Note: the PDK is modified. The flow below ran on IHP SG13G2 with a modified .lib file, in which the cells' delays, pin capacitances and power were randomly rescaled. The results are therefore not those of the original IHP SG13G2. The other PDK files (.lef, .gds, wire RC) are unchanged.

$ cat config.mk
export PLATFORM = ihp-sg13g2
export DESIGN_NAME = iguana_hyper_init_seq
export DESIGN_NICKNAME = d
export VERILOG_FILES = /design/src/rtl/iguana_hyper_init_seq.sv
export SDC_FILE = /design/constraint.sdc
export NUM_CORES = 1
export LEC_CHECK = 0
export BUFFER_PORTS_ARGS = -buffer_cell sg13g2_buf_2
export CORE_MARGIN = 20
export CORE_UTILIZATION = 34
export DETAILED_ROUTE_END_ITERATION = 8
export GPL_ROUTABILITY_DRIVEN = 0
export LIB_FILES = /design/modified/sg13g2_stdcell_typ_1p20V_25C.lib
export PLACE_DENSITY = 0.92
export SLEW_MARGIN = 20
export SYNTH_ARGS = -nofsm -noshare
export SYNTH_HDL_FRONTEND = slang
export SYNTH_SLANG_ARGS = --single-unit
$ cat constraint.sdc
create_clock -name clk_i -period 1.4 [get_ports clk_i]
set_input_delay 0.28 -clock clk_i [delete_from_list [all_inputs] [get_ports clk_i]]
set_output_delay 0.28 -clock clk_i [all_outputs]
set_load 0.01 [all_outputs]
$ cat src/rtl/iguana_hyper_init_seq.sv
// iguana_hyper_init_seq: boot-time configuration sequencer for the HyperBus
// config register window. After reset it writes a table of registers through
// the master port, with settle gaps and bounded retries. It then becomes a
// transparent pass-through between the Cheshire reg-out port and the slave.
//
// Optional feature macro: IGUANA_HYPER_INIT_VERIFY_EN. When defined, every
// successful write is read back from the same address and compared with the
// table data. A failed read-back counts as an error for that entry.
//
// Handshake: a master holds valid and every request field stable until the
// cycle in which ready = 1. The transfer completes in that cycle, and error
// and rdata are sampled in that same cycle.

package iguana_hyper_init_pkg;
  typedef struct packed {
    logic [47:0] addr;
    logic        write;
    logic [31:0] wdata;
    logic [3:0]  wstrb;
    logic        valid;
  } reg_req_t;

  typedef struct packed {
    logic [31:0] rdata;
    logic        error;
    logic        ready;
  } reg_rsp_t;
endpackage

module iguana_hyper_init_seq #(
  parameter type         reg_req_t            = iguana_hyper_init_pkg::reg_req_t,
  parameter type         reg_rsp_t            = iguana_hyper_init_pkg::reg_rsp_t,
  parameter int unsigned NumWrites            = 4,
  parameter logic [47:0] InitAddr [NumWrites] = '{48'h1_0000_0000, 48'h1_0000_0004,
                                                  48'h1_0000_0008, 48'h1_0000_000C},
  parameter logic [31:0] InitData [NumWrites] = '{32'h1, 32'h6, 32'h0, 32'h3},
  parameter int unsigned GapCycles            = 8,
  parameter int unsigned MaxRetries           = 3
) (
  input  logic       clk_i,
  input  logic       rst_i,
  input  reg_req_t   slv_req_i,
  output reg_rsp_t   slv_rsp_o,
  output reg_req_t   mst_req_o,
  input  reg_rsp_t   mst_rsp_i,
  output logic       done_o,
  output logic       err_o,
  output logic [3:0] err_idx_o,
  output logic [2:0] dbg_state_o
);

  localparam int unsigned IdxW   = (NumWrites > 1) ? $clog2(NumWrites) : 1;
  localparam int unsigned RetryW = (MaxRetries > 0) ? $clog2(MaxRetries + 1) : 1;

  typedef enum logic [2:0] {
    ST_INIT   = 3'd0,
    ST_ISSUE  = 3'd1,
    ST_GAP    = 3'd2,
    ST_PASS   = 3'd3,
`ifdef IGUANA_HYPER_INIT_VERIFY_EN
    ST_VERIFY = 3'd5,
`endif
    ST_FAIL   = 3'd4
  } state_e;

  // After each attempt the sequencer waits in GAP, or goes straight back to
  // ISSUE when no gap is configured.
  localparam state_e StAfterAttempt = (GapCycles == 0) ? ST_ISSUE : ST_GAP;

  state_e            state_q, state_d;
  logic [IdxW-1:0]   idx_q, idx_d;
  logic [RetryW-1:0] retry_q, retry_d;
  logic [7:0]        gap_q, gap_d;
  logic [3:0]        err_idx_q, err_idx_d;
  logic              entry_ok;
  logic              entry_err;

  // State and bookkeeping registers; reset restarts the table from entry 0.
  always_ff @(posedge clk_i) begin
    if (rst_i) begin
      state_q   <= ST_INIT;
      idx_q     <= '0;
      retry_q   <= '0;
      gap_q     <= '0;
      err_idx_q <= '0;
    end else begin
      state_q   <= state_d;
      idx_q     <= idx_d;
      retry_q   <= retry_d;
      gap_q     <= gap_d;
      err_idx_q <= err_idx_d;
    end
  end

  // Next-state logic, request/response muxing and entry outcome resolution.
  always_comb begin
    state_d   = state_q;
    idx_d     = idx_q;
    retry_d   = retry_q;
    gap_d     = gap_q;
    err_idx_d = err_idx_q;
    entry_ok  = 1'b0;
    entry_err = 1'b0;
    mst_req_o = '0;
    slv_rsp_o = '0;

    case (state_q)
      ST_INIT: begin
        state_d = ST_ISSUE;
      end

      ST_ISSUE: begin
        mst_req_o.addr  = InitAddr[idx_q];
        mst_req_o.write = 1'b1;
        mst_req_o.wdata = InitData[idx_q];
        mst_req_o.wstrb = 4'hF;
        mst_req_o.valid = 1'b1;
        if (mst_rsp_i.ready) begin
          if (mst_rsp_i.error) begin
            entry_err = 1'b1;
          end else begin
`ifdef IGUANA_HYPER_INIT_VERIFY_EN
            state_d = ST_VERIFY;
`else
            entry_ok = 1'b1;
`endif
          end
        end
      end

`ifdef IGUANA_HYPER_INIT_VERIFY_EN
      ST_VERIFY: begin
        // Read back the address just written; write/wdata/wstrb stay zero.
        mst_req_o.addr  = InitAddr[idx_q];
        mst_req_o.valid = 1'b1;
        if (mst_rsp_i.ready) begin
          if (mst_rsp_i.error || (mst_rsp_i.rdata != InitData[idx_q])) begin
            entry_err = 1'b1;
          end else begin
            entry_ok = 1'b1;
          end
        end
      end
`endif

      ST_GAP: begin
        if ((32'(gap_q) + 32'd1) >= GapCycles) begin
          state_d = ST_ISSUE;
        end else begin
          gap_d = gap_q + 8'd1;
        end
      end

      ST_PASS, ST_FAIL: begin
        // Pass-through stays open after a failure so software can diagnose.
        mst_req_o = slv_req_i;
        slv_rsp_o = mst_rsp_i;
      end

      default: begin
        state_d = ST_INIT;
      end
    endcase

    // Shared outcome handling for the write (and optional read-back).
    if (entry_ok) begin
      retry_d = '0;
      if (idx_q == IdxW'(NumWrites - 1)) begin
        state_d = ST_PASS;
      end else begin
        idx_d   = idx_q + IdxW'(1);
        gap_d   = '0;
        state_d = StAfterAttempt;
      end
    end else if (entry_err) begin
      if (32'(retry_q) < MaxRetries) begin
        retry_d = retry_q + RetryW'(1);
        gap_d   = '0;
        state_d = StAfterAttempt;
      end else begin
        err_idx_d = 4'(idx_q);
        state_d   = ST_FAIL;
      end
    end
  end

  // Status outputs follow the terminal states directly.
  always_comb begin
    done_o      = (state_q == ST_PASS) || (state_q == ST_FAIL);
    err_o       = (state_q == ST_FAIL);
    err_idx_o   = err_idx_q;
    dbg_state_o = state_q;
  end

endmodule

$ cat ihp-sg13g2_excerpts/config.mk
# Some lines of ihp-sg13g2/config.mk
# The design's config.mk overrides what is set with ?=.
export DONT_USE_CELLS += \
sg13g2_lgcp_1 \
sg13g2_sighold \
sg13g2_slgcp_1 \
sg13g2_dfrbp_2
export CORE_MARGIN ?= 17.5
export PLACE_DENSITY ?= 0.65
export MIN_ROUTING_LAYER    ?= Metal2
export MAX_ROUTING_LAYER    ?= Metal5
$ cat ihp-sg13g2_excerpts/tech.lef
# Some lines of ihp-sg13g2/lef/sg13g2_tech.lef
LAYER Metal2
  TYPE ROUTING ;
  DIRECTION VERTICAL ;
  PITCH 0.48 ;
  WIDTH 0.20 ;
END Metal2
LAYER Metal3
  TYPE ROUTING ;
  DIRECTION HORIZONTAL ;
  PITCH 0.42 ;
  WIDTH 0.20 ;
END Metal3
LAYER Metal4
  TYPE ROUTING ;
  DIRECTION VERTICAL ;
  PITCH 0.48 ;
  WIDTH 0.20 ;
END Metal4
LAYER Metal5
  TYPE ROUTING ;
  DIRECTION HORIZONTAL ;
  PITCH 0.42 ;
  WIDTH 0.20 ;
END Metal5
# Some lines of ihp-sg13g2/lef/sg13g2_stdcell.lef
SITE CoreSite
  CLASS CORE ;
  SIZE 0.48 BY 3.78 ;
END CoreSite
$ cat ihp-sg13g2_excerpts/setRC.tcl
# Some lines of ihp-sg13g2/setRC.tcl
# Resistance in kohm and capacitance in pF, per um of wire. Final timing uses extracted values instead.
set_layer_rc -layer Metal2 -resistance 2.53519E-03 -capacitance 1.69121E-04
set_layer_rc -layer Metal3 -resistance 1.54329E-03 -capacitance 1.82832E-04
set_layer_rc -layer Metal4 -resistance 6.31424E-04 -capacitance 1.66454E-04
set_layer_rc -layer Metal5 -resistance 6.84051E-04 -capacitance 8.57431E-05
set_wire_rc -signal -resistance 2.07259E-03 -capacitance 1.73072E-04
set_wire_rc -clock -resistance 2.48603E-03 -capacitance 1.44812E-04
$ cat ihp-sg13g2_excerpts/modified/cells.lib
/* modified .lib: these are not the original PDK's values */
/* Excerpt of the modified library that the flow read. It holds, for a selection of cell families,
   the type with the most total area after synthesis of the first run. Some cells of the worst setup
   path after layout of the first run are included. Delay tables are given for some arcs of that
   path, cut to the rows and columns near its slews and loads. The other tables are samples, cut to
   their first index points. Everything else is left out. */
/* /design/modified/sg13g2_stdcell_typ_1p20V_25C.lib (modified) */
library (sg13g2_stdcell_typ_1p20V_25C) {
  delay_model : table_lookup;
  capacitive_load_unit (1,pf);
  leakage_power_unit : "1pW";
  time_unit : "1ns";
  voltage_unit : "1V";
  nom_voltage : 1.2;
  power_lut_template (POWER_7x7ds1) {
    variable_1 : input_transition_time;
    variable_2 : total_output_net_capacitance;
  }
  lu_table_template (TIMING_DELAY_7x7ds1) {
    variable_1 : input_net_transition;
    variable_2 : total_output_net_capacitance;
  }
  power_lut_template (passive_POWER_7x1ds1) {
    variable_1 : input_transition_time;
  }
  cell (sg13g2_a21o_1) {
    area : 12.7008;
    cell_leakage_power : 250.108;
    pin (X) {
      direction : "output";
      function : "((A1*A2)+B1)";
      timing () {
        related_pin : "A1";
        timing_sense : positive_unate;
        timing_type : combinational;
        cell_rise (TIMING_DELAY_7x7ds1) {
          index_1 ("0.0186, 0.0966");
          index_2 ("0.001, 0.0234");
          values ( \
            "0.0961148, 0.180237", \
            "0.138805, 0.223076" \
          );
        }
      }
    }
    pin (A1) {
      direction : "input";
      capacitance : 0.00182078;
      rise_capacitance : 0.00181569;
      fall_capacitance : 0.00182588;
    }
    pin (A2) {
      direction : "input";
      capacitance : 0.00188092;
      rise_capacitance : 0.00191043;
      fall_capacitance : 0.0018514;
    }
    pin (B1) {
      direction : "input";
      capacitance : 0.00176319;
      rise_capacitance : 0.00180629;
      fall_capacitance : 0.0017201;
    }
  }
  cell (sg13g2_and2_1) {
    area : 9.072;
    cell_leakage_power : 165.132;
    pin (X) {
      direction : "output";
      function : "(A*B)";
      timing () {
        related_pin : "B";
        timing_sense : positive_unate;
        timing_type : combinational;
        cell_rise (TIMING_DELAY_7x7ds1) {
          index_1 ("0.0186, 0.0966");
          index_2 ("0.001, 0.0234, 0.039");
          values ( \
            "0.124721, 0.245884, 0.322603", \
            "0.179136, 0.301689, 0.378506" \
          );
        }
      }
      internal_power () {
        related_pin : "B";
        rise_power (POWER_7x7ds1) {
          index_1 ("0.0186, 0.0966");
          index_2 ("0.001, 0.0234");
          values ( \
            "0.00913822, 0.00960888", \
            "0.00884992, 0.00927124" \
          );
        }
      }
    }
    pin (A) {
      direction : "input";
      capacitance : 0.00205947;
      rise_capacitance : 0.00206094;
      fall_capacitance : 0.002058;
    }
    pin (B) {
      direction : "input";
      capacitance : 0.00205426;
      rise_capacitance : 0.0020975;
      fall_capacitance : 0.00201102;
    }
  }
  cell (sg13g2_buf_2) {
    area : 9.072;
    cell_leakage_power : 212.408;
    pin (X) {
      direction : "output";
      function : "A";
    }
    pin (A) {
      direction : "input";
      capacitance : 0.00209541;
      rise_capacitance : 0.0021304;
      fall_capacitance : 0.00206042;
    }
  }
  cell (sg13g2_buf_8) {
    area : 23.5872;
    pin (X) {
      direction : "output";
      function : "A";
      timing () {
        related_pin : "A";
        timing_sense : positive_unate;
        timing_type : combinational;
        cell_rise (TIMING_DELAY_7x7ds1) {
          index_1 ("0.0186, 0.0966, 0.174");
          index_2 ("0.001, 0.1872");
          values ( \
            "0.0636923, 0.146731", \
            "0.106793, 0.191172", \
            "0.134835, 0.221452" \
          );
        }
      }
    }
    pin (A) {
      direction : "input";
      capacitance : 0.00685262;
      rise_capacitance : 0.00696708;
      fall_capacitance : 0.00673818;
    }
  }
  cell (sg13g2_dfrbpq_1) {
    area : 48.9888;
    cell_leakage_power : 1179.29;
    pin (Q) {
      direction : "output";
      function : "IQ";
    }
    pin (CLK) {
      direction : "input";
      capacitance : 0.00229883;
      rise_capacitance : 0.00246456;
      fall_capacitance : 0.00210549;
      internal_power () {
        rise_power (passive_POWER_7x1ds1) {
          index_1 ("0.0186, 0.0966, 0.174");
          values ( \
            "0.0109363, 0.0105539, 0.01058" \
          );
        }
      }
    }
    pin (D) {
      direction : "input";
      capacitance : 0.00117828;
      rise_capacitance : 0.00116991;
      fall_capacitance : 0.00118667;
    }
    pin (RESET_B) {
      direction : "input";
      capacitance : 0.00422193;
      rise_capacitance : 0.00423017;
      fall_capacitance : 0.00421506;
    }
    ff (IQ,IQN) {
      clear : "RESET_B'";
      clocked_on : "CLK";
      next_state : "D";
    }
  }
  cell (sg13g2_dfrbpq_2) {
    area : 50.8032;
    pin (Q) {
      direction : "output";
      function : "IQ";
      timing () {
        related_pin : "CLK";
        timing_sense : non_unate;
        timing_type : rising_edge;
        cell_rise (TIMING_DELAY_7x7ds1) {
          index_1 ("0.0186, 0.0966, 0.174");
          index_2 ("0.001, 0.0468, 0.078");
          values ( \
            "0.180877, 0.258385, 0.305428", \
            "0.22143, 0.298928, 0.345936", \
            "0.249172, 0.326652, 0.373616" \
          );
        }
      }
    }
    pin (CLK) {
      direction : "input";
      capacitance : 0.00230662;
      rise_capacitance : 0.00247263;
      fall_capacitance : 0.00211294;
    }
    pin (D) {
      direction : "input";
      capacitance : 0.00118132;
      rise_capacitance : 0.00117306;
      fall_capacitance : 0.00118959;
    }
    pin (RESET_B) {
      direction : "input";
      capacitance : 0.0042585;
      rise_capacitance : 0.0042671;
      fall_capacitance : 0.00425133;
    }
    ff (IQ,IQN) {
      clear : "RESET_B'";
      clocked_on : "CLK";
      next_state : "D";
    }
  }
  cell (sg13g2_inv_1) {
    area : 5.4432;
    cell_leakage_power : 102.695;
    pin (Y) {
      direction : "output";
      function : "!(A)";
      timing () {
        related_pin : "A";
        timing_sense : negative_unate;
        timing_type : combinational;
        cell_rise (TIMING_DELAY_7x7ds1) {
          index_1 ("0.0186, 0.0966, 0.174");
          index_2 ("0.001, 0.0234, 0.039");
          values ( \
            "0.0298188, 0.123101, 0.185799", \
            "0.0577584, 0.1847, 0.249896", \
            "0.071716, 0.233493, 0.306294" \
          );
        }
      }
    }
    pin (A) {
      direction : "input";
      capacitance : 0.00209324;
      rise_capacitance : 0.00213102;
      fall_capacitance : 0.00205547;
    }
  }
  cell (sg13g2_mux2_1) {
    area : 18.144;
    cell_leakage_power : 509.922;
    pin (X) {
      direction : "output";
      function : "(!S*A0)+(S*A1)";
      internal_power () {
        related_pin : "S";
        rise_power (POWER_7x7ds1) {
          index_1 ("0.0186, 0.0966");
          index_2 ("0.001, 0.0234, 0.039");
          values ( \
            "0.0123444, 0.012862, 0.0128994", \
            "0.0122202, 0.0127116, 0.012791" \
          );
        }
      }
    }
    pin (A0) {
      direction : "input";
      capacitance : 0.00239127;
      rise_capacitance : 0.00242779;
      fall_capacitance : 0.00235475;
    }
    pin (A1) {
      direction : "input";
      capacitance : 0.00248076;
      rise_capacitance : 0.00251713;
      fall_capacitance : 0.0024444;
    }
    pin (S) {
      direction : "input";
      capacitance : 0.00434327;
      rise_capacitance : 0.00438307;
      fall_capacitance : 0.00430347;
    }
  }
  cell (sg13g2_mux2_2) {
    area : 19.9584;
    pin (X) {
      direction : "output";
      function : "(!S*A0)+(S*A1)";
      timing () {
        related_pin : "A0";
        timing_sense : positive_unate;
        timing_type : combinational;
        cell_rise (TIMING_DELAY_7x7ds1) {
          index_1 ("0.0186, 0.0966");
          index_2 ("0.001, 0.0468");
          values ( \
            "0.171022, 0.318748", \
            "0.242609, 0.391185" \
          );
        }
      }
    }
    pin (A0) {
      direction : "input";
      capacitance : 0.00238399;
      rise_capacitance : 0.00241793;
      fall_capacitance : 0.00235004;
    }
    pin (A1) {
      direction : "input";
      capacitance : 0.00247273;
      rise_capacitance : 0.0025068;
      fall_capacitance : 0.00243867;
    }
    pin (S) {
      direction : "input";
      capacitance : 0.00433627;
      rise_capacitance : 0.0043762;
      fall_capacitance : 0.00429635;
    }
  }
  cell (sg13g2_nand2b_1) {
    area : 9.072;
    cell_leakage_power : 284.246;
    pin (Y) {
      direction : "output";
      function : "!(!A_N*B)";
      timing () {
        related_pin : "A_N";
        timing_sense : positive_unate;
        timing_type : combinational;
        cell_rise (TIMING_DELAY_7x7ds1) {
          index_1 ("0.0186, 0.0966, 0.174");
          index_2 ("0.001, 0.0234, 0.039");
          values ( \
            "0.0791766, 0.178696, 0.244848", \
            "0.12987, 0.230257, 0.296693", \
            "0.161842, 0.263147, 0.329478" \
          );
        }
      }
    }
    pin (A_N) {
      direction : "input";
      capacitance : 0.00161437;
      rise_capacitance : 0.00163591;
      fall_capacitance : 0.00159283;
    }
    pin (B) {
      direction : "input";
      capacitance : 0.00217827;
      rise_capacitance : 0.00226347;
      fall_capacitance : 0.00209307;
    }
  }
  cell (sg13g2_nor2_1) {
    area : 7.2576;
    cell_leakage_power : 92.8743;
    pin (Y) {
      direction : "output";
      function : "!(A+B)";
      timing () {
        related_pin : "A";
        timing_sense : negative_unate;
        timing_type : combinational;
        cell_rise (TIMING_DELAY_7x7ds1) {
          index_1 ("0.0186, 0.0966");
          index_2 ("0.001, 0.0234, 0.039");
          values ( \
            "0.0486596, 0.200584, 0.304727", \
            "0.0761083, 0.236686, 0.34118" \
          );
        }
      }
    }
    pin (A) {
      direction : "input";
      capacitance : 0.0022197;
      rise_capacitance : 0.00219889;
      fall_capacitance : 0.0022405;
    }
    pin (B) {
      direction : "input";
      capacitance : 0.00213091;
      rise_capacitance : 0.00218472;
      fall_capacitance : 0.0020771;
    }
  }
  cell (sg13g2_o21ai_1) {
    area : 9.072;
    cell_leakage_power : 184.894;
    pin (Y) {
      direction : "output";
      function : "!((A1+A2)*B1)";
      timing () {
        related_pin : "A1";
        timing_sense : negative_unate;
        timing_type : combinational;
        cell_rise (TIMING_DELAY_7x7ds1) {
          index_1 ("0.0186, 0.0966");
          index_2 ("0.001, 0.0234, 0.039");
          values ( \
            "0.0735256, 0.24599, 0.364082", \
            "0.104883, 0.281635, 0.400039" \
          );
        }
      }
    }
    pin (A1) {
      direction : "input";
      capacitance : 0.00269724;
      rise_capacitance : 0.00277134;
      fall_capacitance : 0.00262314;
    }
    pin (A2) {
      direction : "input";
      capacitance : 0.00267248;
      rise_capacitance : 0.00282203;
      fall_capacitance : 0.00252293;
    }
    pin (B1) {
      direction : "input";
      capacitance : 0.0025677;
      rise_capacitance : 0.0026397;
      fall_capacitance : 0.00249571;
    }
  }
  cell (sg13g2_or3_1) {
    area : 12.7008;
    cell_leakage_power : 184.104;
    pin (X) {
      direction : "output";
      function : "(A+B+C)";
      timing () {
        related_pin : "A";
        timing_sense : positive_unate;
        timing_type : combinational;
        cell_rise (TIMING_DELAY_7x7ds1) {
          index_1 ("0.0186, 0.0966");
          index_2 ("0.001, 0.0234, 0.039");
          values ( \
            "0.123948, 0.253818, 0.337741", \
            "0.202449, 0.333076, 0.416922" \
          );
        }
      }
    }
    pin (A) {
      direction : "input";
      capacitance : 0.00225698;
      rise_capacitance : 0.00226618;
      fall_capacitance : 0.00224778;
    }
    pin (B) {
      direction : "input";
      capacitance : 0.00219904;
      rise_capacitance : 0.00223101;
      fall_capacitance : 0.00216707;
    }
    pin (C) {
      direction : "input";
      capacitance : 0.00209068;
      rise_capacitance : 0.00217447;
      fall_capacitance : 0.0020069;
    }
  }
  cell (sg13g2_tiehi) {
    area : 7.2576;
    cell_leakage_power : 75.4859;
    pin (L_HI) {
      direction : "output";
      function : "1";
    }
  }
  cell (sg13g2_xnor2_1) {
    area : 14.5152;
    cell_leakage_power : 315.523;
    pin (Y) {
      direction : "output";
      function : "!(A^B)";
      timing () {
        related_pin : "A";
        timing_sense : non_unate;
        timing_type : combinational;
        cell_rise (TIMING_DELAY_7x7ds1) {
          index_1 ("0.0186, 0.0966, 0.174");
          index_2 ("0.001, 0.0234, 0.039");
          values ( \
            "0.100633, 0.344868, 0.511242", \
            "0.151585, 0.404379, 0.571426", \
            "0.183237, 0.455779, 0.62427" \
          );
        }
      }
    }
    pin (A) {
      direction : "input";
      capacitance : 0.004385;
      rise_capacitance : 0.00441088;
      fall_capacitance : 0.00435911;
    }
    pin (B) {
      direction : "input";
      capacitance : 0.00396888;
      rise_capacitance : 0.0039855;
      fall_capacitance : 0.00395227;
    }
  }
}
# results with the modified .lib
# Yosys cells after proc, flatten, opt, wreduce, memory -nomap -nowiden
# Index checks and enable logic that the tools add are counted.
# word_totals
register_bits	17
latchBits	0
ramBits	0
romBits	0
input_bits	122
output_inout_bits	129
memories	0
# classes
n_addsub	4
mul	0
div	0
magnitude_cmp	3
n_eq_ne	7
shifts	0
mux	26
bitwise	4
reduce_logical	9
# ops
op	n
$pmux W86 S2	1
$bmux W48 S2	1
$mux W48	2
$bmux W32 S2	1
$mux W32	2
$mux W8	6
$mux W34	1
$mux W3	4
$add A8 B1 Y9 const B	1
$ge A9 B4 Y1 const B	1
$pmux W3 S3	1
$add A8 B1 Y8 const B	1
$mux W1	7
$eq A3 B2 Y1 const B	2
$reduce_and A2 Y1	3
$add A2 B1 Y2 const B	2
$ne A4 B4 Y1 const B	1
$reduce_or A2 Y1	2
$eq A3 B1 Y1 const B	1
$eq A3 B3 Y1 const B	1
$ge A3 B3 Y1 const B	1
$logic_not A3 Y1	1
$ne A3 B1 Y1 const B	1
$not A1 Y1	3
6 further kinds	6

# Depth between registers and ports, before layout
# Gate-level depths: netlist of the first run.
# logic_depth
ltp_word	7
ltp_mapped	6
ltp_nobuf	4

# Worst setup path before layout of the first run
# No wires, ideal clock.
# synth_timing
path_kind	register -> output
start	register state_q[1], in the netlist dbg_state_o[1]
end	output mst_req_o[10] (netlist name)
t_arrival_ns	1.174
required_ns	1.120
slack_ns	-0.054
path_stages_with_launch	7
path_cell_list	dfrbpq_1 > and2_1 > mux2_1 > buf_1 > buf_2 > buf_2 > and2_1
# synth_rtl
element	line	text
start, declared	70	state_e state_q, state_d;
start signal, assigned	87	state_q <= state_d;
end, declared	44	output reg_req_t mst_req_o,

# Cells and area after synthesis of the first run, for the excerpt's cell types
# synth_cells_by_type
lib_cell	n	area_um2
and2_1	116	1052.4
dfrbpq_1	17	832.8
mux2_1	6	108.9
a21o_1	7	88.9
buf_2	9	81.6
nor2_1	8	58.1
nand2b_1	6	54.4
inv_1	5	27.2
o21ai_1	3	27.2
xnor2_1	1	14.5
or3_1	1	12.7
tiehi	1	7.3
other types (13)	49	453.4
total	229	2819.4

# Slew, load and delay along the final worst setup path of the first run
# With extracted wires. A load is pins plus wire; the timer also models wire resistance, so a delay can differ from the table's value at that load.
# layout_launch
path_kind	register -> output
launch_clk_at_ns	0.1974
# layout_path_arcs
lib_cell	pins	edge_in_out	input_wire_delay_ns	in_slew_ns	fanout	load_pF	cell_delay_ns	out_arrival_ns
dfrbpq_2	CLK->Q	rise->rise	0.0000	0.0380	4	0.0105	0.2070	0.4044
and2_1	B->X	rise->rise	0.0001	0.0384	1	0.0029	0.1487	0.5531
mux2_2	A0->X	rise->rise	0.0000	0.0465	3	0.0177	0.2505	0.8036
buf_8	A->X	rise->rise	0.0002	0.1066	6	0.0638	0.1385	0.9423
buf_8	A->X	rise->rise	0.0010	0.0528	2	0.0242	0.0929	1.0362
buf_16	A->X	rise->rise	0.0002	0.0302	7	0.0331	0.0773	1.1138
and2_1	A->X	rise->rise	0.0006	0.0256	1	0.0121	0.1818	1.2962
buf_2	A->X	rise->rise	0.0002	0.1062	1	0.0170	0.1382	1.4346
# layout_path_end
t_arrival_ns	1.4350
required_ns	1.1200
slack_ns	-0.3150

# results with the modified .lib
==> results.py, run 1 <==
metrics = {
    "layout": {
        "area_growth_syn_to_layout_pct": 121.4,
        "final-seq-area_sq_um": 834.6,
        "final_core_util_pct": 79.16,
        "diodes_inserted": 0,
        "design.final.nets": 654,
        "fillCellCount": 324,
        "share_of_final_layout_standard_cells_stronger_than_drive_strength_1_pct": 55.53,
        "multi_input_comb_area_sq_um": 1831,
    },
    "die": {
        "die_width_microns": 131.1,
        "die_h_microns": 131.1,
        "core_outline_area_sq_um": 7887,
        "tapcells_inserted": 0,
        "die_area_sq_um": 17180,
        "io_pins": 251,
        "std_cell_rows": 23,
        "initial_core_utilization_pct": 35.75,
    },
    "grt": {
        "groute.usage.overall_pct": 12.14,
        "global_route_wire_length_before_repair_microns": 21930,
        "antenna_found_initial": 0,
        "pin_count_of_the_biggest_net_entering_global_routing": 9,
        "vias_in_the_first_global_route": 2373,
        "globalRoute.totalOverflow": 0,
    },
    "clocking": {
        "clk_pin_slew_ns": 0.04,
        "max-clock-path-buffers": 2,
        "root_buffer": "buf_4",
        "cts_tree": "built",
        "insertion_delay_ns": 0.20,
        "cts.sinks": 17,
        "h-tree-depth": 2,
        "cts-buffers-inserted": 5,
    },
    "synth": {
        "post-synth-top-area-cell": "and2_1",
        "synth_largest_type_area_fraction_pct": 37.33,
        "synthTopCellsByArea": "and2_1 37%, dfrbpq_1 30%, mux2_1 3.9%",
        "postSynthRegisterBits": 17,
        "register_area_share_after_synthesis_pct": 29.54,
        "count_of_unique_library_cells_instantiated_by_yosys": 25,
        "post_synth_inst_count": 229,
        "post_synthesis_mean_instance_area_sq_um": 12.31,
        "synth.yosys.warnings": 1,
        "syn_area_sq_um": 2820,
        "ys.flop_type": "dfrbpq_1",
    },
    "power_and_ir_drop": {
        "power.density_nw_per_um2": 236.8,
        "swShare_pct": 22.84,
        "power.share.sequential_pct": 45.7,
        "comb_power_share_pct": 38.8,
        "power_report.internal_total_mw": 1.140,
        "p_sw_mw": 0.3375,
        "clock_power_share_pct": 15.4,
        "peakVddDrop_uv": 3489,
        "cellLeakagePower_nw": 231.9,
    },
    "critical_path": {
        "worstSetupPathDepth": 7,
        "timing.critical_path.to_type": "primary output",
        "timing.reg2reg.setup_slack_ns": -0.05,
        "timing.critical_path.arrival_ns": 1.43,
        "critical-path-max-stage-delay_ns": 0.25,
        "startpoint": "dbg_state_o[1]",
        "critPathTopFamily": "buffers and inverters",
        "worst-endpoint-required_ns": 1.12,
        "timing_worst_setup_path_type": "reg2out",
        "cp_cell_sequence": "and2_1 -> mux2_2 -> buf_8 -> buf_8 -> buf_16 -> and2_1 -> buf_2",
        "category_of_the_worst_setup_path_launch_point": "flop",
        "path_max_fanout": 7,
        "cp_slowest_cell": "mux2_2",
        "critical_path.reg2reg.startpoint": "dbg_state_o[1]",
        "critical_path.n_buffers_inverters": 4,
        "reg2reg_to": "gap_q[1]",
        "r2r_worst_path_depth": 6,
    },
    "timing": {
        "finalWorstPathRequiredPeriod_ns": 1.715,
        "number_of_pins_exceeding_their_max_slew_limit_in_the_final_report": 0,
        "post-route-period-util_pct": 122.5,
        "fmax_mhz": 583.1,
        "finalHoldViolations": 0,
        "finClkSkew_ns": 0.005652,
        "finalSetupViolations": 123,
        "tightest_slew_ns": 0.2759,
        "pins_over_their_fanout_limit": 0,
        "rsz0062_at_grt": "yes",
        "finalSetupTns_ns": -28.29,
        "timing.final.ws_setup_ns": -0.3150,
        "timing.slew.headroom_pct": 89.00,
    },
    "routing": {
        "wl_metal4_microns": 1113,
        "drt_wl_cell_microns": 33.65,
        "vias": 2827,
        "drtAntennaViolNets": 0,
        "drt_pass1_iterations": 4,
        "via_per_inst": 5.304,
        "detail_route.drc_violations": 0,
        "detailroute.wirelength.metal3_microns": 8037,
        "route.layer.metal2.wl_microns": 8784,
        "detail_route.wirelength_microns": 17940,
        "drt_iter0_markers": 243,
    },
    "hold_path": {
        "hp-class": "in2reg",
        "worstHoldStart": "rst_i",
        "holdPathStages": 2,
        "min_delay_worst_endpoint": "err_idx_o[0]",
    },
    "run_status": {
        "outcome": "complete, but fails checks",
        "violations_in_the_final_reports": "setup timing",
    },
    "flow_run": {
        "max-cap-violations": 0,
    },
    "place": {
        "detailedPlacementHpwl_microns": 14140,
        "numPortBuffers": 248,
    },
}
[cells in the mapped netlist, types with 2 or more instances]
library cell / instances
a21o_1: 7
a21oi_1: 8
a22oi_1: 4
and2_1: 116
and4_1: 2
buf_1: 10
buf_2: 9
dfrbpq_1: 17
inv_1: 5
mux2_1: 6
nand2_1: 5
nand2b_1: 6
nand3_1: 3
nor2_1: 8
nor2b_1: 6
nor3_1: 6
o21ai_1: 3
[cell type report]
class,instances,area share [%]
Clock inverter,3,0.2616
Timing Repair Buffer,298,53.24
Sequential cell,17,13.37
Multi-Input combinational cell,186,29.32
Inverter,5,0.4359
Tie cell,19,2.209
Clock buffer,5,1.162
[repair_timing]
item	CTS	global route
setup endpoints to repair	122	131
hold endpoints to repair	0	0
setup buffers	3	8
pin swaps	31	23
hold buffers	0	0
resized for setup	42	29
gates cloned	0	0
[sequential cells by signal, summed over array words and instances, names as in the netlist]
register	flops
dbg_state_o	3
err_idx_o	2
gap_q	8
idx_q	2
retry_q	2
[worst max path at each step]
stage	to	slack (ns)
after detailed placement	slv_rsp_o[29]	-0.16
after global routing	slv_rsp_o[17]	-0.39
after CTS	mst_req_o[40]	-0.32
after global placement	mst_req_o[15]	-0.09
final	slv_rsp_o[30]	-0.31
after floorplan	mst_req_o[10]	0.02
[stage by stage]
step | hold slack, ns | instance area (sq um) | std cells | total power [mW] | setup slack, ns
after global placement | 0.3042 | 5367 | 517 | 1.131 | -0.08684
after global routing | 0.2592 | 6243 | 533 | 1.539 | -0.3879
after floorplan | 0.2856 | 2963 | 246 | 0.8879 | 0.01663
after detailed placement | 0.3152 | 5367 | 517 | 1.146 | -0.1621
after CTS | 0.2442 | 5893 | 527 | 1.421 | -0.3181
final | 0.2586 | 6243 | 533 | 1.478 | -0.3150
[metal layers]
| metal | up-vias | global-route usage, % | part of all wire (%) |
|---|---|---|---|
| Metal5 | - | 0 | 0 |
| Metal4 | 0 | 0.05450 | 6.2 |
| Metal3 | 168 | 19.43 | 45 |
| Metal2 | 1337 | 30.46 | 49 |
| Metal1 | 1322 | - | - |
[layout by cell type, fill, tap and decap left out, types with 6 or more instances in the layout]
cell type and n:
a21o_1 7, a21oi_1 7, and2_1 115, buf_1 18, buf_16 12, buf_2 253
buf_8 15, dfrbpq_1 16, inv_1 8, nor2_1 6, tiehi 17
[power by group through the flow]
stage	clock network (mW)	logic (mW)	registers, mW
after floorplan	0	0.201	0.687
after global placement	0	0.448	0.683
after detailed placement	0	0.462	0.684
after CTS	0.233	0.512	0.676
after global routing	0.253	0.609	0.676
final	0.228	0.574	0.676
[cell families (layout without fill, tap and decap cells)]
logic type | count (synthesis) | after routing | share of synthesized area (%)
simple gates | 157 | 157 | 50.90
mux | 6 | 6 | 3.861
compound gates | 22 | 22 | 8.232
other cells | 2 | 19 | 0.5148
flops | 17 | 17 | 29.54
xor+xnor | 1 | 1 | 0.5148
buf+inv | 24 | 311 | 6.435
Note: power is estimated with default switching activity, not from simulation.
==> run 2: changes to the inputs <==
--- a/config.mk
+++ b/config.mk
@@ -8,6 +8,7 @@
 export BUFFER_PORTS_ARGS = -buffer_cell sg13g2_buf_2
 export CORE_MARGIN = 20
 export CORE_UTILIZATION = 34
+export CTS_BUF_LIST = sg13g2_buf_16
 export DETAILED_ROUTE_END_ITERATION = 8
 export GPL_ROUTABILITY_DRIVEN = 0
 export LIB_FILES = /design/modified/sg13g2_stdcell_typ_1p20V_25C.lib
# results with the modified .lib
==> results.py, run 2 (same netlist as run 1, synthesis figures left out) <==
metrics = {
    "clocking": {
        "root_buffer": "buf_16",
        "cts-buffers-inserted": 5,
        "clk_pin_slew_ns": 0.02,
        "count_of_hold_fix_buffers_inserted_at_cts": 0,
        "cts_tree": "built",
        "cts.sinks": 17,
        "max-clock-path-buffers": 2,
        "insertion_delay_ns": 0.15,
        "h-tree-depth": 2,
    },
    "critical_path": {
        "timing.critical_path.to_type": "primary output",
        "path_max_fanout": 7,
        "timing.critical_path.arrival_ns": 1.42,
        "category_of_the_worst_setup_path_launch_point": "flop",
        "worst-endpoint-required_ns": 1.12,
        "r2r_worst_path_depth": 6,
        "timing_worst_setup_path_type": "reg2out",
    },
    "timing": {
        "rsz0062_at_grt": "yes",
        "finalHoldViolations": 0,
        "timing.final.ws_setup_ns": -0.2967,
        "timing.slew.headroom_pct": 90.05,
        "hold_ws_ns": 0.3176,
        "finalSetupViolations": 123,
        "tightest_slew_ns": 0.2496,
        "post-route-period-util_pct": 121.2,
        "pins_over_their_fanout_limit": 0,
        "fmax_mhz": 589.4,
        "finClkSkew_ns": 0.0008352,
        "finalWorstPathRequiredPeriod_ns": 1.697,
        "number_of_pins_exceeding_their_max_slew_limit_in_the_final_report": 0,
    },
    "die": {
        "die_area_sq_um": 17180,
        "initial_core_utilization_pct": 35.75,
        "die_width_microns": 131.1,
        "std_cell_rows": 23,
        "die_h_microns": 131.1,
        "io_pins": 251,
        "core_outline_area_sq_um": 7887,
        "tapcells_inserted": 0,
    },
    "grt": {
        "antenna_found_initial": 0,
        "global_route_wire_length_before_repair_microns": 22160,
        "vias_in_the_first_global_route": 2379,
        "pin_count_of_the_biggest_net_entering_global_routing": 9,
        "groute.usage.overall_pct": 12.37,
        "globalRoute.totalOverflow": 0,
    },
    "layout": {
        "largest_register_ffs": 8,
        "share_of_final_layout_standard_cells_stronger_than_drive_strength_1_pct": 55.45,
        "final_cell_count_no_fill": 532,
        "top_register": "gap_q",
        "diodes_inserted": 0,
        "design.final.nets": 653,
        "most_frequent_cells_in_the_layout": "254 x buf_2, 115 x and2_1, 17 x buf_16, 17 x tiehi",
        "leading_cell_type_in_the_layout_fill_and_taps_excluded": "buf_2",
        "final_core_util_pct": 80.91,
        "area_growth_syn_to_layout_pct": 126.3,
    },
    "power_and_ir_drop": {
        "cellLeakagePower_nw": 227.0,
        "peakVddDrop_uv": 5222,
        "power.density_nw_per_um2": 296.2,
    },
    "place": {
        "detailedPlacementHpwl_microns": 14140,
        "number_of_cells_in_the_design_after_placement": 517,
        "numPortBuffers": 248,
    },
    "run_status": {
        "violations_in_the_final_reports": "setup timing",
        "outcome": "complete, but fails checks",
    },
    "hold_path": {
        "hp-class": "in2reg",
        "holdPathStages": 2,
    },
    "routing": {
        "drt_wl_cell_microns": 34.04,
        "detail_route.drc_violations": 0,
        "via_per_inst": 5.350,
        "detail_route.wirelength_microns": 18110,
        "drtAntennaViolNets": 0,
        "vias": 2846,
        "drt_iter0_markers": 216,
        "drt_pass1_iterations": 4,
    },
    "flow_run": {
        "max-cap-violations": 0,
    },
}
-- run 2: metal layers --
layer   up-vias  global-route usage (%)  routed length [microns]
Metal1     1321                       -                        -
Metal2     1378                   31.25                     8912
Metal3      147                   19.64                     8139
Metal4        0                 0.05450                     1056
Metal5        -                       0                        0
-- run 2: critical path: stages, from the launching register on --
cell and delay (ns):
dfrbpq_1 0.20, and2_1 0.17, mux2_2 0.26, buf_8 0.14
buf_8 0.09, buf_16 0.08, and2_1 0.19, buf_2 0.14
-- run 2: layout make-up --
class	instances	area (sq um)
Inverter	5	27.22
Sequential cell	17	834.6
Clock inverter	3	16.33
Multi-Input combinational cell	186	1820
Timing Repair Buffer	297	3319
Clock buffer	5	226.8
Tie cell	19	137.9
Fill cell	313	1506
-- run 2: what timing repair did --
item | 4_1_cts | 5_1_grt
hold endpoints to repair | 0 | 0
gates resized for setup | 42 | 28
pin swaps | 31 | 21
gates cloned | 0 | 0
endpoints found under the setup margin | 122 | 131
setup buffers | 3 | 7
-- run 2: worst paths after layout --
path                                startpoint       endpoint  slack [ns]
worst min-delay path                     rst_i   err_idx_o[0]        0.32
worst max register to register  dbg_state_o[1]       gap_q[1]       -0.06
worst max-delay path            dbg_state_o[0]  slv_rsp_o[30]       -0.30
worst min register to register        gap_q[2]       gap_q[2]        0.32
-- run 2: per-stage QoR --
step	area [sq um]	setup slack [ns]	setup TNS [ns]	total power [mW]
5_1_grt	6381	-0.3869	-35.58	1.952
4_1_cts	6047	-0.2580	-23.88	1.836
2_1_floorplan	2963	0.01663	0	0.8879
3_5_place_dp	5367	-0.1621	-8.145	1.146
6_report	6381	-0.2967	-24.59	1.890
3_3_place_gp	5367	-0.08684	-4.001	1.131
-- run 2: power by group --
group          total, mW  switching, mW  internal (mW)
Clock              0.636          0.143          0.493
Sequential         0.680        0.00698          0.673
Combinational      0.574          0.233          0.341
Total               1.89          0.384           1.51
